[src/rtl/counter_down_ld.sv]
// Loadable down-counter with one-shot and periodic (auto-reload) modes.
// Emits a one-cycle terminal-count pulse in DONE; loads saturate at ULIMIT.
module counter_down_ld #(
  parameter int unsigned        WIDTH  = 3,
  parameter logic [WIDTH-1:0]   ULIMIT = 3'b110
) (
  input  logic             clk,
  input  logic             i_sclr,
  input  logic             i_en,
  input  logic             i_load,
  input  logic [WIDTH-1:0] i_load_val,
  input  logic             i_auto_reload,
  output logic [WIDTH-1:0] o_cnt,
  output logic             o_tc,
  output logic             o_busy
);

  typedef enum logic [1:0] {StIdle, StRun, StDone} state_e;

  localparam logic [WIDTH-1:0] One = WIDTH'(1);

  state_e           state_q, state_d;
  logic [WIDTH-1:0] cnt_q, cnt_d;
  logic [WIDTH-1:0] reload_q, reload_d;
  logic             tc_q, tc_d;
  logic [WIDTH-1:0] load_sat;

  assign load_sat = (i_load_val > ULIMIT) ? ULIMIT : i_load_val;

  always_comb begin
    state_d  = state_q;
    cnt_d    = cnt_q;
    reload_d = reload_q;
    tc_d     = 1'b0;
    if (i_load) begin
      cnt_d    = load_sat;
      reload_d = load_sat;
      state_d  = (load_sat != '0) ? StRun : StIdle;
    end else begin
      unique case (state_q)
        StIdle: cnt_d = '0;
        StRun: begin
          if (i_en) begin
            if (cnt_q > One) begin
              cnt_d = cnt_q - One;
            end else begin
              cnt_d   = '0;
              tc_d    = 1'b1;
              state_d = StDone;
            end
          end
        end
        StDone: begin
          // A zero reload can never reach DONE, but guard so RUN never sees 0.
          if (i_auto_reload && (reload_q != '0)) begin
            cnt_d   = reload_q;
            state_d = StRun;
          end else begin
            cnt_d   = '0;
            state_d = StIdle;
          end
        end
        default: begin
          cnt_d   = '0;
          state_d = StIdle;
        end
      endcase
    end
  end

  always_ff @(posedge clk) begin
    if (i_sclr) begin
      state_q  <= StIdle;
      cnt_q    <= '0;
      reload_q <= '0;
      tc_q     <= 1'b0;
    end else begin
      state_q  <= state_d;
      cnt_q    <= cnt_d;
      reload_q <= reload_d;
      tc_q     <= tc_d;
    end
  end

  assign o_cnt  = cnt_q;
  assign o_tc   = tc_q;
  assign o_busy = (state_q == StRun);

endmodule

[config.mk]
export PLATFORM = ihp-sg13g2
export DESIGN_NAME = counter_down_ld
export DESIGN_NICKNAME = d
export VERILOG_FILES = /design/src/rtl/counter_down_ld.sv
export SDC_FILE = /design/constraint.sdc
export NUM_CORES = 1
export LEC_CHECK = 0
export BUFFER_PORTS_ARGS = -buffer_cell sg13g2_buf_2
export CORE_AREA = 24 24 87 90
export CTS_CLUSTER_DIAMETER = 120
export DETAILED_ROUTE_END_ITERATION = 8
export DIE_AREA = 0 0 111 114
export PLACE_DENSITY = 0.47
export SYNTH_ARGS = -nofsm -noshare
export SYNTH_HDL_FRONTEND = slang
export SYNTH_SLANG_ARGS = --single-unit
[constraint.sdc]
create_clock -name clk -period 1.3 [get_ports clk]
set_clock_uncertainty 0.15 [all_clocks]
set_input_delay 0.39 -clock clk [delete_from_list [all_inputs] [get_ports clk]]
set_output_delay 0.39 -clock clk [all_outputs]
set_load 0.01 [all_outputs]
### Yosys cells after proc, flatten, opt, wreduce, memory -nomap -nowiden

Index checks and enable logic that the tools add are counted.

| word-level totals | value |
|---|---|
| flip-flop bits (word level) | 9 |
| bits of input ports | 8 |
| word-level logic and storage cells | 33 |
| output and inout port bits | 5 |

| cells by class | value |
|---|---|
| bitwise logic cells | 2 |
| mux-type cells | 13 |
| reductions and logical operators | 6 |
| eq/ne operators | 5 |
| magnitude comparators | 2 |
| add/subtract/negate cells | 1 |

Operators by type and width:

| operator | number |
|---|---|
| $mux W3 | 5 |
| $mux W2 | 3 |
| $ne A3 B3 Y1 const B | 2 |
| $pmux W2 S3 | 1 |
| $pmux W3 S2 | 1 |
| $reduce_bool A3 Y1 | 2 |
| $reduce_or A4 Y1 | 1 |
| $gt A3 B1 Y1 const B | 1 |
| $gt A3 B3 Y1 const B | 1 |
| $mux W1 | 3 |
| $reduce_and A3 Y1 | 1 |
| $sub A3 B1 Y3 const B | 1 |
| $eq A2 B1 Y1 const B | 1 |
| $eq A2 B2 Y1 const B | 1 |
| $logic_not A2 Y1 | 1 |
| $ne A2 B2 Y1 const B | 1 |
| $not A1 Y1 | 2 |
| $logic_and A1 B1 Y1 | 1 |

### Logic depth before layout (Yosys ltp)

Gate-level depths: netlist of the first run.

| depth | value |
|---|---|
| depth after elaboration | 5 |
| depth in mapped cells | 5 |

### Worst setup path after synthesis of the first run

Ideal clock, no wire load.

| timing path | value |
|---|---|
| kind | input -> register |
| from | input i_load |
| to | register cnt_q[0], in the netlist o_cnt[0] |
| stages | 5 |
| path buffers | 1 |
| data required time | 1.012 ns |
| data arrival time | 0.827 ns |
| slack | 0.185 ns |
| cell sequence | buf_8 nand2b_1 or2_1 and2_1 a221oi_1 |

| on the way | value |
|---|---|
| longest elaborated chain between the ends | 1 |

RTL lines:

| item | line | RTL |
|---|---|---|
| start: declaration | 10 | `input logic i_load,` |
| $ne A3 B3 Y1 (no source line) / $mux W3 (equally long branches) | -- |  |
| end signal: assignment | 79 | `cnt_q <= cnt_d;` |
| end: declaration | 23 | `logic [WIDTH-1:0] cnt_q, cnt_d;` |

Several ways; a longest one is shown, not always the timed one.
A chain may end at the register's enable or synchronous reset.

### Final worst setup path of the first run

| timing path | value |
|---|---|
| from | register state_q[1] |
| to | output o_busy |

| on the way | value |
|---|---|
| longest elaborated chain between the ends | 1 |

RTL lines:

| item | line | RTL |
|---|---|---|
| start: declaration | 22 | `state_e state_q, state_d;` |
| start signal: assignment | 73 | `state_q <= StIdle;` |
| start signal: assignment | 78 | `state_q <= state_d;` |
| $eq A2 B1 Y1 | 87 | `assign o_busy = (state_q == StRun);` |
| end: declaration | 15 | `output logic o_busy` |

Every way passes these cells.

==> flow_metrics.tcl, run 1 <==
set metrics [dict create \
    status "completed" \
    insertedDiodeCount 0 \
    fillers 281 \
    cts_root_buffer "buf_2" \
    clkSinkCount 9 \
    rsz0062_at_grt "no" \
    swShare_pct 18.35 \
    crit_chain "nand2b_2, inv_1, buf_2" \
    power_density_mw_per_mm2 488.0 \
    synth_seq_area_share_pct 46.02 \
    via_per_inst 5.472 \
    die-width_um 111 \
    clkTransAtPathRegs_ns 0.05 \
    fin_crit_sh_pct 93.99 \
    dr.pass1.iters 4 \
    die_area_mm2 0.01265 \
    p_total_mw 0.5703 \
    antenna_found_initial 0 \
    rows 16 \
    hold_buffers 0 \
    taps 0 \
    grt_pass1_vias 519 \
    period_minus_slack_ns 1.222 \
    core_mm2 0.003803 \
    finalWirelength_um 1896 \
    tns_ns 0 \
    cts_made_buffers 3 \
    grt_usage_pct 2.260 \
    clockBufferDepth 2 \
    cp_max_fo 7 \
    clockPowerShare_pct 19.3 \
    slowest_delay_ns 0.22 \
    ios 13 \
    netlist_area_um2 958.0 \
    via_count 487 \
    min_path_type "reg -> reg" \
    start_util_pct 25.19 \
    hold_violations 0 \
    crit_path_end_kind "output port" \
    yosysUniqueCellTypes 23 \
    critical_path_class "reg -> out" \
    hpwl_um 1519 \
    power_frac_seq_pct 69.2 \
    portBuffers 12 \
    grt_max_degree 9 \
    syn_inst 63 \
    remaining_drc_errors 0 \
    setup_viol 0 \
    gp_congestion 0.4991 \
    synth.top_cell.area_share_pct 46.02 \
    synthToLayoutAreaGrowth_pct 21.97 \
    slowest_stage "dfrbpq_2" \
    worstPathRequired_ns 0.76 \
    drv_fanout 0 \
    relSlewSlack_pct 94.35 \
    avgSynthCellArea_um2 15.21 \
    ir_worst_vdd_mv 2.908 \
    synth_largest_area_cell "dfrbpq_1" \
    ant_nets 0 \
    maxSlewViolCount 0 \
    pwr-share-comb_pct 11.4 \
    synth_seq_cells 9 \
    tightest_slew_ns 0.1416 \
    num-nets-final 98 \
    cap_violations 0 \
    drive_above_1_share_pct 21.35 \
    clk_latency_ns 0.16 \
    overflow 0 \
    htree_levels 1 \
    yosys_warnings 1 \
    avgRoutedWirePerCell_um 21.30 \
    regArea_um2 442.7 \
    die_h_um 114 \
    start_kind "register" \
    internal-power_mw 0.4655 \
    synth.area.top_cells "dfrbpq_1 (46%), a21oi_1 (6.6%), nand2b_1 (4.7%)" \
    leakagePower_nw 164.4 \
    cts_tree "built" \
    multi_input_area_um2 455.4 \
    initialDrtViolationCount 16 \
    power.switching_mw 0.1046 \
    worstPathArrival_ns 0.68 \
    max_freq_mhz 818.4 \
    grt_pass1_wl_um 3024 \
]
## synthesized netlist by cell type, drive strengths merged
| cell type | count |
|---|---|
| nand2 | 3 |
| a21oi | 7 |
| nor2 | 4 |
| inv | 5 |
| and3 | 1 |
| a22oi | 1 |
| or3 | 1 |
| nand3b | 1 |
| nor3 | 4 |
| or2 | 1 |
| tiehi | 1 |
| nor2b | 3 |
| o21ai | 3 |
| a21o | 1 |
| a221oi | 3 |
| nand2b | 5 |
| dfrbpq | 9 |
| and2 | 2 |
| nand3 | 3 |
| buf | 2 |
| nor4 | 3 |
## registers in the layout, indices dropped and copies added (netlist names)
name	cells
o_cnt	3
o_tc	1
reload_q	3
state_q	2
## per-layer routing
metal	track usage (%)	wire (um)	up-vias
Metal4	0	7	0
Metal2	4.975	881	213
Metal3	4.149	1007	4
Metal5	0	0	-
Metal1	-	-	270
## critical path: cells and delay by family (launching register included)
family                 cells  cell delay [ns]
buffers and inverters      2             0.17
AND/OR/NAND/NOR            1             0.13
flip-flops                 1             0.22
## metrics by stage
| stage | util [%] | cells | instance area [um2] | setup WS (ns) | hold slack (ns) |
|---|---|---|---|---|---|
| 2_1_floorplan | - | 71 | 1016 | 0.1847 | 0.1337 |
| 6_report | 30.73 | 89 | 1168 | 0.07816 | 0.1556 |
| 3_3_place_gp | 29.68 | 85 | 1129 | 0.08930 | 0.1692 |
| 3_5_place_dp | 29.68 | 85 | 1129 | 0.09925 | 0.1657 |
| 5_1_grt | 30.73 | 89 | 1168 | 0.01820 | 0.1694 |
| 4_1_cts | 30.53 | 89 | 1161 | 0.01800 | 0.1817 |
## worst paths after layout
check             startpoint         end  slack, ns  cells past startpoint
setup / recovery  state_q[1]      o_busy       0.08                      3
hold / removal    state_q[1]  state_q[1]       0.16                      1
setup reg to reg  state_q[0]    o_cnt[0]       0.23                      5
hold reg to reg   state_q[1]  state_q[1]       0.16                      1
## layout make-up
type                    instances  share of cell area, %
tie cells                       9                  5.590
repair buffers                 16                  12.42
clock inverters                 1                 0.4658
flip-flops and latches          9                  37.89
multi-input cells              46                  38.98
inverters                       5                  2.329
clock buffers                   3                  2.329
## cells in the final DEF (no fill, tap or decap), types with 2 or more instances in the layout
master,netlist,layout
and2_1,2,2
buf_2,1,15
a21oi_1,7,7
dfrbpq_1,9,8
nor2_1,4,4
buf_1,0,3
a221oi_1,3,3
nor3_1,3,3
o21ai_1,3,3
nand2_1,3,3
nand2b_1,5,4
inv_1,5,6
nor2b_1,3,3
tiehi,1,9
nand3_1,3,3
nor4_1,3,3
## what timing repair did
action                     4_1_cts  5_1_grt
setup buffers                    0        0
gates resized for setup          0        2
setup endpoints to repair        0        1
## power groups by stage
stage	sequential, mW	clock (mW)	combinational (mW)
2_1_floorplan	0.401	0	0.0379
3_3_place_gp	0.400	0	0.0659
6_report	0.395	0.110	0.0653
4_1_cts	0.394	0.116	0.0652
5_1_grt	0.395	0.127	0.0741
3_5_place_dp	0.400	0	0.0648
## kinds of logic (layout without fill, tap and decap cells)
group                  after synthesis  after routing  synth area share (%)
AO/OA/AOI/OAI                       15             15                 16.47
buffers and inverters                7             25                 6.250
flip-flops                           9              9                 46.02
other                                1              9                0.7576
AND/OR/NAND/NOR                     31             31                 30.49
No activity file was read; power rests on OpenSTA's default activity.
==> run 2, diff against run 1 <==
--- a/config.mk
+++ b/config.mk
@@ -10,6 +10,7 @@
 export CTS_CLUSTER_DIAMETER = 120
 export DETAILED_ROUTE_END_ITERATION = 8
 export DIE_AREA = 0 0 111 114
+export GPL_ROUTABILITY_DRIVEN = 0
 export PLACE_DENSITY = 0.47
 export SYNTH_ARGS = -nofsm -noshare
 export SYNTH_HDL_FRONTEND = slang
==> constraint.sdc (replaced) <==
create_clock -name clk -period 1.3 [get_ports clk]
set_clock_uncertainty 0.15 [all_clocks]
set_input_delay 0.26 -clock clk [delete_from_list [all_inputs] [get_ports clk]]
set_output_delay 0.26 -clock clk [all_outputs]
set_load 0.01 [all_outputs]
==> run 2 against run 1 <==
- critical path depth did not move
- power rose by 0.45%
- core utilization fell by 0.33 points
- global-route usage barely moved
- clock power rose by 5%
- first-iteration DRC count rose to 2.6 times the previous value
- cell area fell by 1.1%
- critical endpoint unchanged
- largest power group unchanged
- highest routed layer unchanged
==> flow_metrics.tcl, run 2 (synthesized netlist as in run 1, its figures left out) <==
set metrics [dict create \
    grt_pass1_wl_um 2980 \
    fin_crit_sh_pct 89.69 \
    rsz0062_at_grt "no" \
    start_util_pct 25.19 \
    cts_root_buffer "buf_2" \
    avgRoutedWirePerCell_um 21.55 \
    grt_pass1_vias 485 \
    min_from "i_sclr" \
    timing.rr.start "state_q[0]" \
    cts_tree "built" \
    post-cts-setup-buffers 0 \
    grt_max_degree 9 \
    route.metal4.wl_um 4 \
    path_buf_inv 2 \
    drive_above_1_share_pct 19.10 \
    drt-metal2-wl_um 875 \
    ios 13 \
    maxSlewViolCount 0 \
    num-nets-final 98 \
    max_freq_mhz 857.6 \
    hold_buffers 0 \
    routed.top_layer "Metal4" \
    clkSinkCount 9 \
    rows 16 \
    relSlewSlack_pct 93.49 \
    tightest_slew_ns 0.1632 \
    layout_common_cells "buf_2 (16), dfrbpq_1 (9), tiehi (9)" \
    dr_wl_metal3_um 1038 \
    initialDrtViolationCount 41 \
    insertedDiodeCount 0 \
    finalWirelength_um 1918 \
    worstPathRequired_ns 0.89 \
    slowest_delay_ns 0.26 \
    die_area_mm2 0.01265 \
    clk_latency_ns 0.17 \
    dpl_cell_area_mm2 0.001123 \
    clkTransAtPathRegs_ns 0.07 \
    portBuffers 12 \
    cp_max_fo 7 \
    overflow 0 \
    status "completed" \
    remaining_drc_errors 0 \
    reg2reg_slack_ns 0.27 \
    setup_viol 0 \
    grt_usage_pct 2.210 \
    start_kind "register" \
    cts_made_buffers 3 \
    drv_fanout 0 \
    final_area_mm2 0.001156 \
    crit_chain "nand2b_1, inv_1, buf_2" \
    tns_ns 0 \
    cap_violations 0 \
    dr.pass1.iters 4 \
    critical_path_class "reg -> out" \
    r2r-end "o_cnt[0]" \
    leakagePower_nw 165.2 \
    core_mm2 0.003803 \
    hpwl_um 1518 \
    taps 0 \
    ir_worst_vdd_mv 5.094 \
    slowest_stage "dfrbpq_1" \
    reg2regPathDepth 4 \
    via_count 488 \
    hold_violations 0 \
    hold_end "reload_q[2]" \
    whs_path_depth 2 \
    period_minus_slack_ns 1.166 \
    min_path_type "in -> reg" \
    crit_path_end_kind "output port" \
    die_h_um 114 \
    p_total_mw 0.5728 \
    cts_resized 0 \
    clockBufferDepth 2 \
    via_per_inst 5.483 \
    final_common_cell "buf_2" \
    die-width_um 111 \
    worstPathArrival_ns 0.76 \
    antenna_found_initial 0 \
    power_density_mw_per_mm2 495.6 \
    synthToLayoutAreaGrowth_pct 20.64 \
    ant_nets 0 \
    crit_family "flip-flops" \
    fillers 272 \
    htree_levels 1 \
]
-- run 2: cell types whose count changed in the layout (fill, tap and decap cells not counted) --
cell / before / now
dfrbpq_1: 8 / 9
buf_2: 15 / 16
buf_4: 1 / 0
dfrbpq_2: 1 / 0
nand2b_1: 4 / 5
nand2b_2: 1 / 0
-- run 2: per-stage QoR --
step | hold slack, ns | util (%) | setup WS, ns | std cells
floorplan | 0.1337 | - | 0.3147 | 71
global placement | 0.1667 | 29.53 | 0.2253 | 85
detailed placement | 0.1576 | 29.53 | 0.2089 | 85
CTS | 0.07650 | 30.39 | 0.1210 | 89
global route | 0.07076 | 30.39 | 0.05202 | 89
finish | 0.07911 | 30.39 | 0.1340 | 89
-- run 2: where the power goes --
group,internal [mW],switching [mW]
clock network,0.0483,0.0662
registers,0.387,0.00846
logic,0.0282,0.0342
total,0.464,0.109
-- run 2: cell type report --
class / instances / area, um2 / share of cell area [%]
sequential: 9 / 440.9 / 38.15
timing repair buffer: 16 / 139.7 / 12.09
inverter: 5 / 27.22 / 2.355
tie: 9 / 65.32 / 5.652
clock inverter: 1 / 5.443 / 0.4710
clock buffer: 3 / 27.22 / 2.355
multi-input combinational: 46 / 450.0 / 38.93
-- run 2: layer usage --
metal / vias up / track usage (%)
Metal5: - / 0
Metal4: 0 / 0
Metal3: 4 / 4.149
Metal2: 213 / 4.744
Metal1: 271 / -
-- run 2: how the worst max path moves through the flow --
| stage | cells past startpoint | startpoint | to |
|---|---|---|---|
| after floorplan | 5 | i_load | o_cnt[0] |
| after global placement | 5 | i_load | o_cnt[0] |
| after detailed placement | 6 | i_load | state_q[0] |
| after CTS | 3 | state_q[0] | o_busy |
| after global routing | 3 | state_q[0] | o_busy |
| final | 3 | state_q[0] | o_busy |
==> run 3, diff against run 2 <==
==> constraint.sdc (replaced) <==
create_clock -name clk -period 1.43 [get_ports clk]
set_clock_uncertainty 0.15 [all_clocks]
set_input_delay 0.286 -clock clk [delete_from_list [all_inputs] [get_ports clk]]
set_output_delay 0.286 -clock clk [all_outputs]
set_load 0.01 [all_outputs]
==> run 3 against run 2 <==
- setup slack better by 0.11 ns
- count of clock-buffer cells in the layout stayed put
- power is 10% lower
- via count grew 2.7%
- combinational power down 9.6%
- critical path type unchanged
- first-iteration DRC count fell by 39%
- wire length down 1.2%
- highest routed layer unchanged
- cell count unchanged
- critical path depth stayed put
- global-route usage increased by 0.12 points
- sequential power fell by 9.1%
==> flow_metrics.tcl, run 3 (synthesized netlist as in run 1, its figures left out) <==
set metrics [dict create \
    finalWirelength_um 1895 \
    slowest_stage "dfrbpq_1" \
    hold_buffers 0 \
    status "completed" \
    internal-power_mw 0.4215 \
    leakagePower_nw 168.7 \
    max_freq_mhz 846.7 \
    power_density_mw_per_mm2 446.6 \
    ant_nets 0 \
    cts_resized 0 \
    ir_worst_vdd_mv 2.257 \
    synthToLayoutAreaGrowth_pct 20.45 \
    htree_levels 1 \
    setup_slack_ns 0.2489 \
    rows 16 \
    fillers 259 \
    clockPowerShare_pct 19.2 \
    relSlewSlack_pct 93.85 \
    via_per_inst 5.629 \
    worstPathRequired_ns 0.99 \
    swShare_pct 18.18 \
    slowest_delay_ns 0.24 \
    rsz0062_at_grt "no" \
    die-width_um 111 \
    cp_max_fo 7 \
    power_frac_seq_pct 69.8 \
    cap_violations 0 \
    grt_max_degree 8 \
    drive_above_1_share_pct 17.98 \
    hold_violations 0 \
    grt_pass1_wl_um 3124 \
    die_h_um 114 \
    place_ws_ns 0.2230 \
    via_count 501 \
    critical_path_class "reg -> out" \
    clockBufferDepth 2 \
    portBuffers 12 \
    whs_path_depth 2 \
    initialDrtViolationCount 25 \
    insertedDiodeCount 0 \
    start_kind "register" \
    die_area_mm2 0.01265 \
    reg2regPathDepth 4 \
    cts_made_buffers 3 \
    num-nets-final 98 \
    taps 0 \
    power.switching_mw 0.09367 \
    fin_crit_sh_pct 82.59 \
    remaining_drc_errors 0 \
    avgRoutedWirePerCell_um 21.29 \
    final_common_cell "buf_2" \
    core_mm2 0.003803 \
    dr.pass1.iters 4 \
    grt_usage_pct 2.334 \
    pwr-share-comb_pct 10.9 \
    post-cts-setup-buffers 0 \
    worstPathArrival_ns 0.75 \
    maxSlewViolCount 0 \
    clkTransAtPathRegs_ns 0.06 \
    crit_chain "nand2b_1, inv_1, buf_2" \
    clk_latency_ns 0.16 \
    drv_fanout 0 \
    crit_path_end_kind "output port" \
    layout_common_cells "buf_2 (15), dfrbpq_1 (9), tiehi (9)" \
    overflow 0 \
    hpwl_um 1614 \
    period_minus_slack_ns 1.181 \
    clkSinkCount 9 \
    setup_viol 0 \
    tightest_slew_ns 0.1542 \
    ios 13 \
    grt_pass1_vias 531 \
    cts_tree "built" \
    min_path_type "in -> reg" \
    tns_ns 0 \
    cts_root_buffer "buf_2" \
    start_util_pct 25.19 \
    antenna_found_initial 0 \
]
==> run 3: changes by cell type in the layout (fill, tap and decap cells not counted) <==
cell   before  now
buf_2      16   15
buf_1       3    4
==> run 3: per-stage QoR <==
stage	utilization (%)	power, mW	area [um2]	hold slack, ns	std cells
2_1_floorplan	-	0.3990	1016	0.1337	71
3_3_place_gp	29.48	0.4220	1121	0.1637	85
3_5_place_dp	29.48	0.4220	1121	0.1608	85
4_1_cts	30.34	0.5235	1154	0.1231	89
6_report	30.34	0.5154	1154	0.1332	89
5_1_grt	30.34	0.5439	1154	0.1259	89
==> run 3: final timing paths <==
kind                    start           to  slack, ns
setup / recovery   state_q[1]       o_busy       0.25
hold / removal         i_sclr   state_q[1]       0.13
setup reg to reg   state_q[1]     o_cnt[0]       0.40
hold reg to reg   reload_q[2]  reload_q[2]       0.17
==> run 3: worst max-delay path: cells and delay by family, from the launching register on <==
family                 cells  cell delay (ns)
buffers and inverters      2             0.20
flip-flops                 1             0.24
AND/OR/NAND/NOR            1             0.15
==> run 3: final cells by class <==
type	instances	area (um2)	area share, %
multi-input combinational	46	450.0	38.99
tie	9	65.32	5.660
inverter	5	27.22	2.358
timing repair buffer	16	137.9	11.95
sequential	9	440.9	38.21
clock inverter	1	5.443	0.4717
clock buffer	3	27.22	2.358
==> run 3: power groups by stage <==
stage	Clock [mW]	Combinational, mW	Sequential (mW)
after global placement	0	0.0562	0.366
after global routing	0.119	0.0646	0.360
after CTS	0.107	0.0569	0.359
final	0.0991	0.0564	0.360
after detailed placement	0	0.0567	0.365
after floorplan	0	0.0345	0.365
==> run 3: metal layers <==
metal | track usage (%) | wire (um) | vias up
Metal5 | 0 | 0 | -
Metal4 | 0 | 31 | 0
Metal2 | 4.898 | 824 | 221
Metal3 | 4.461 | 1039 | 7
Metal1 | - | - | 273
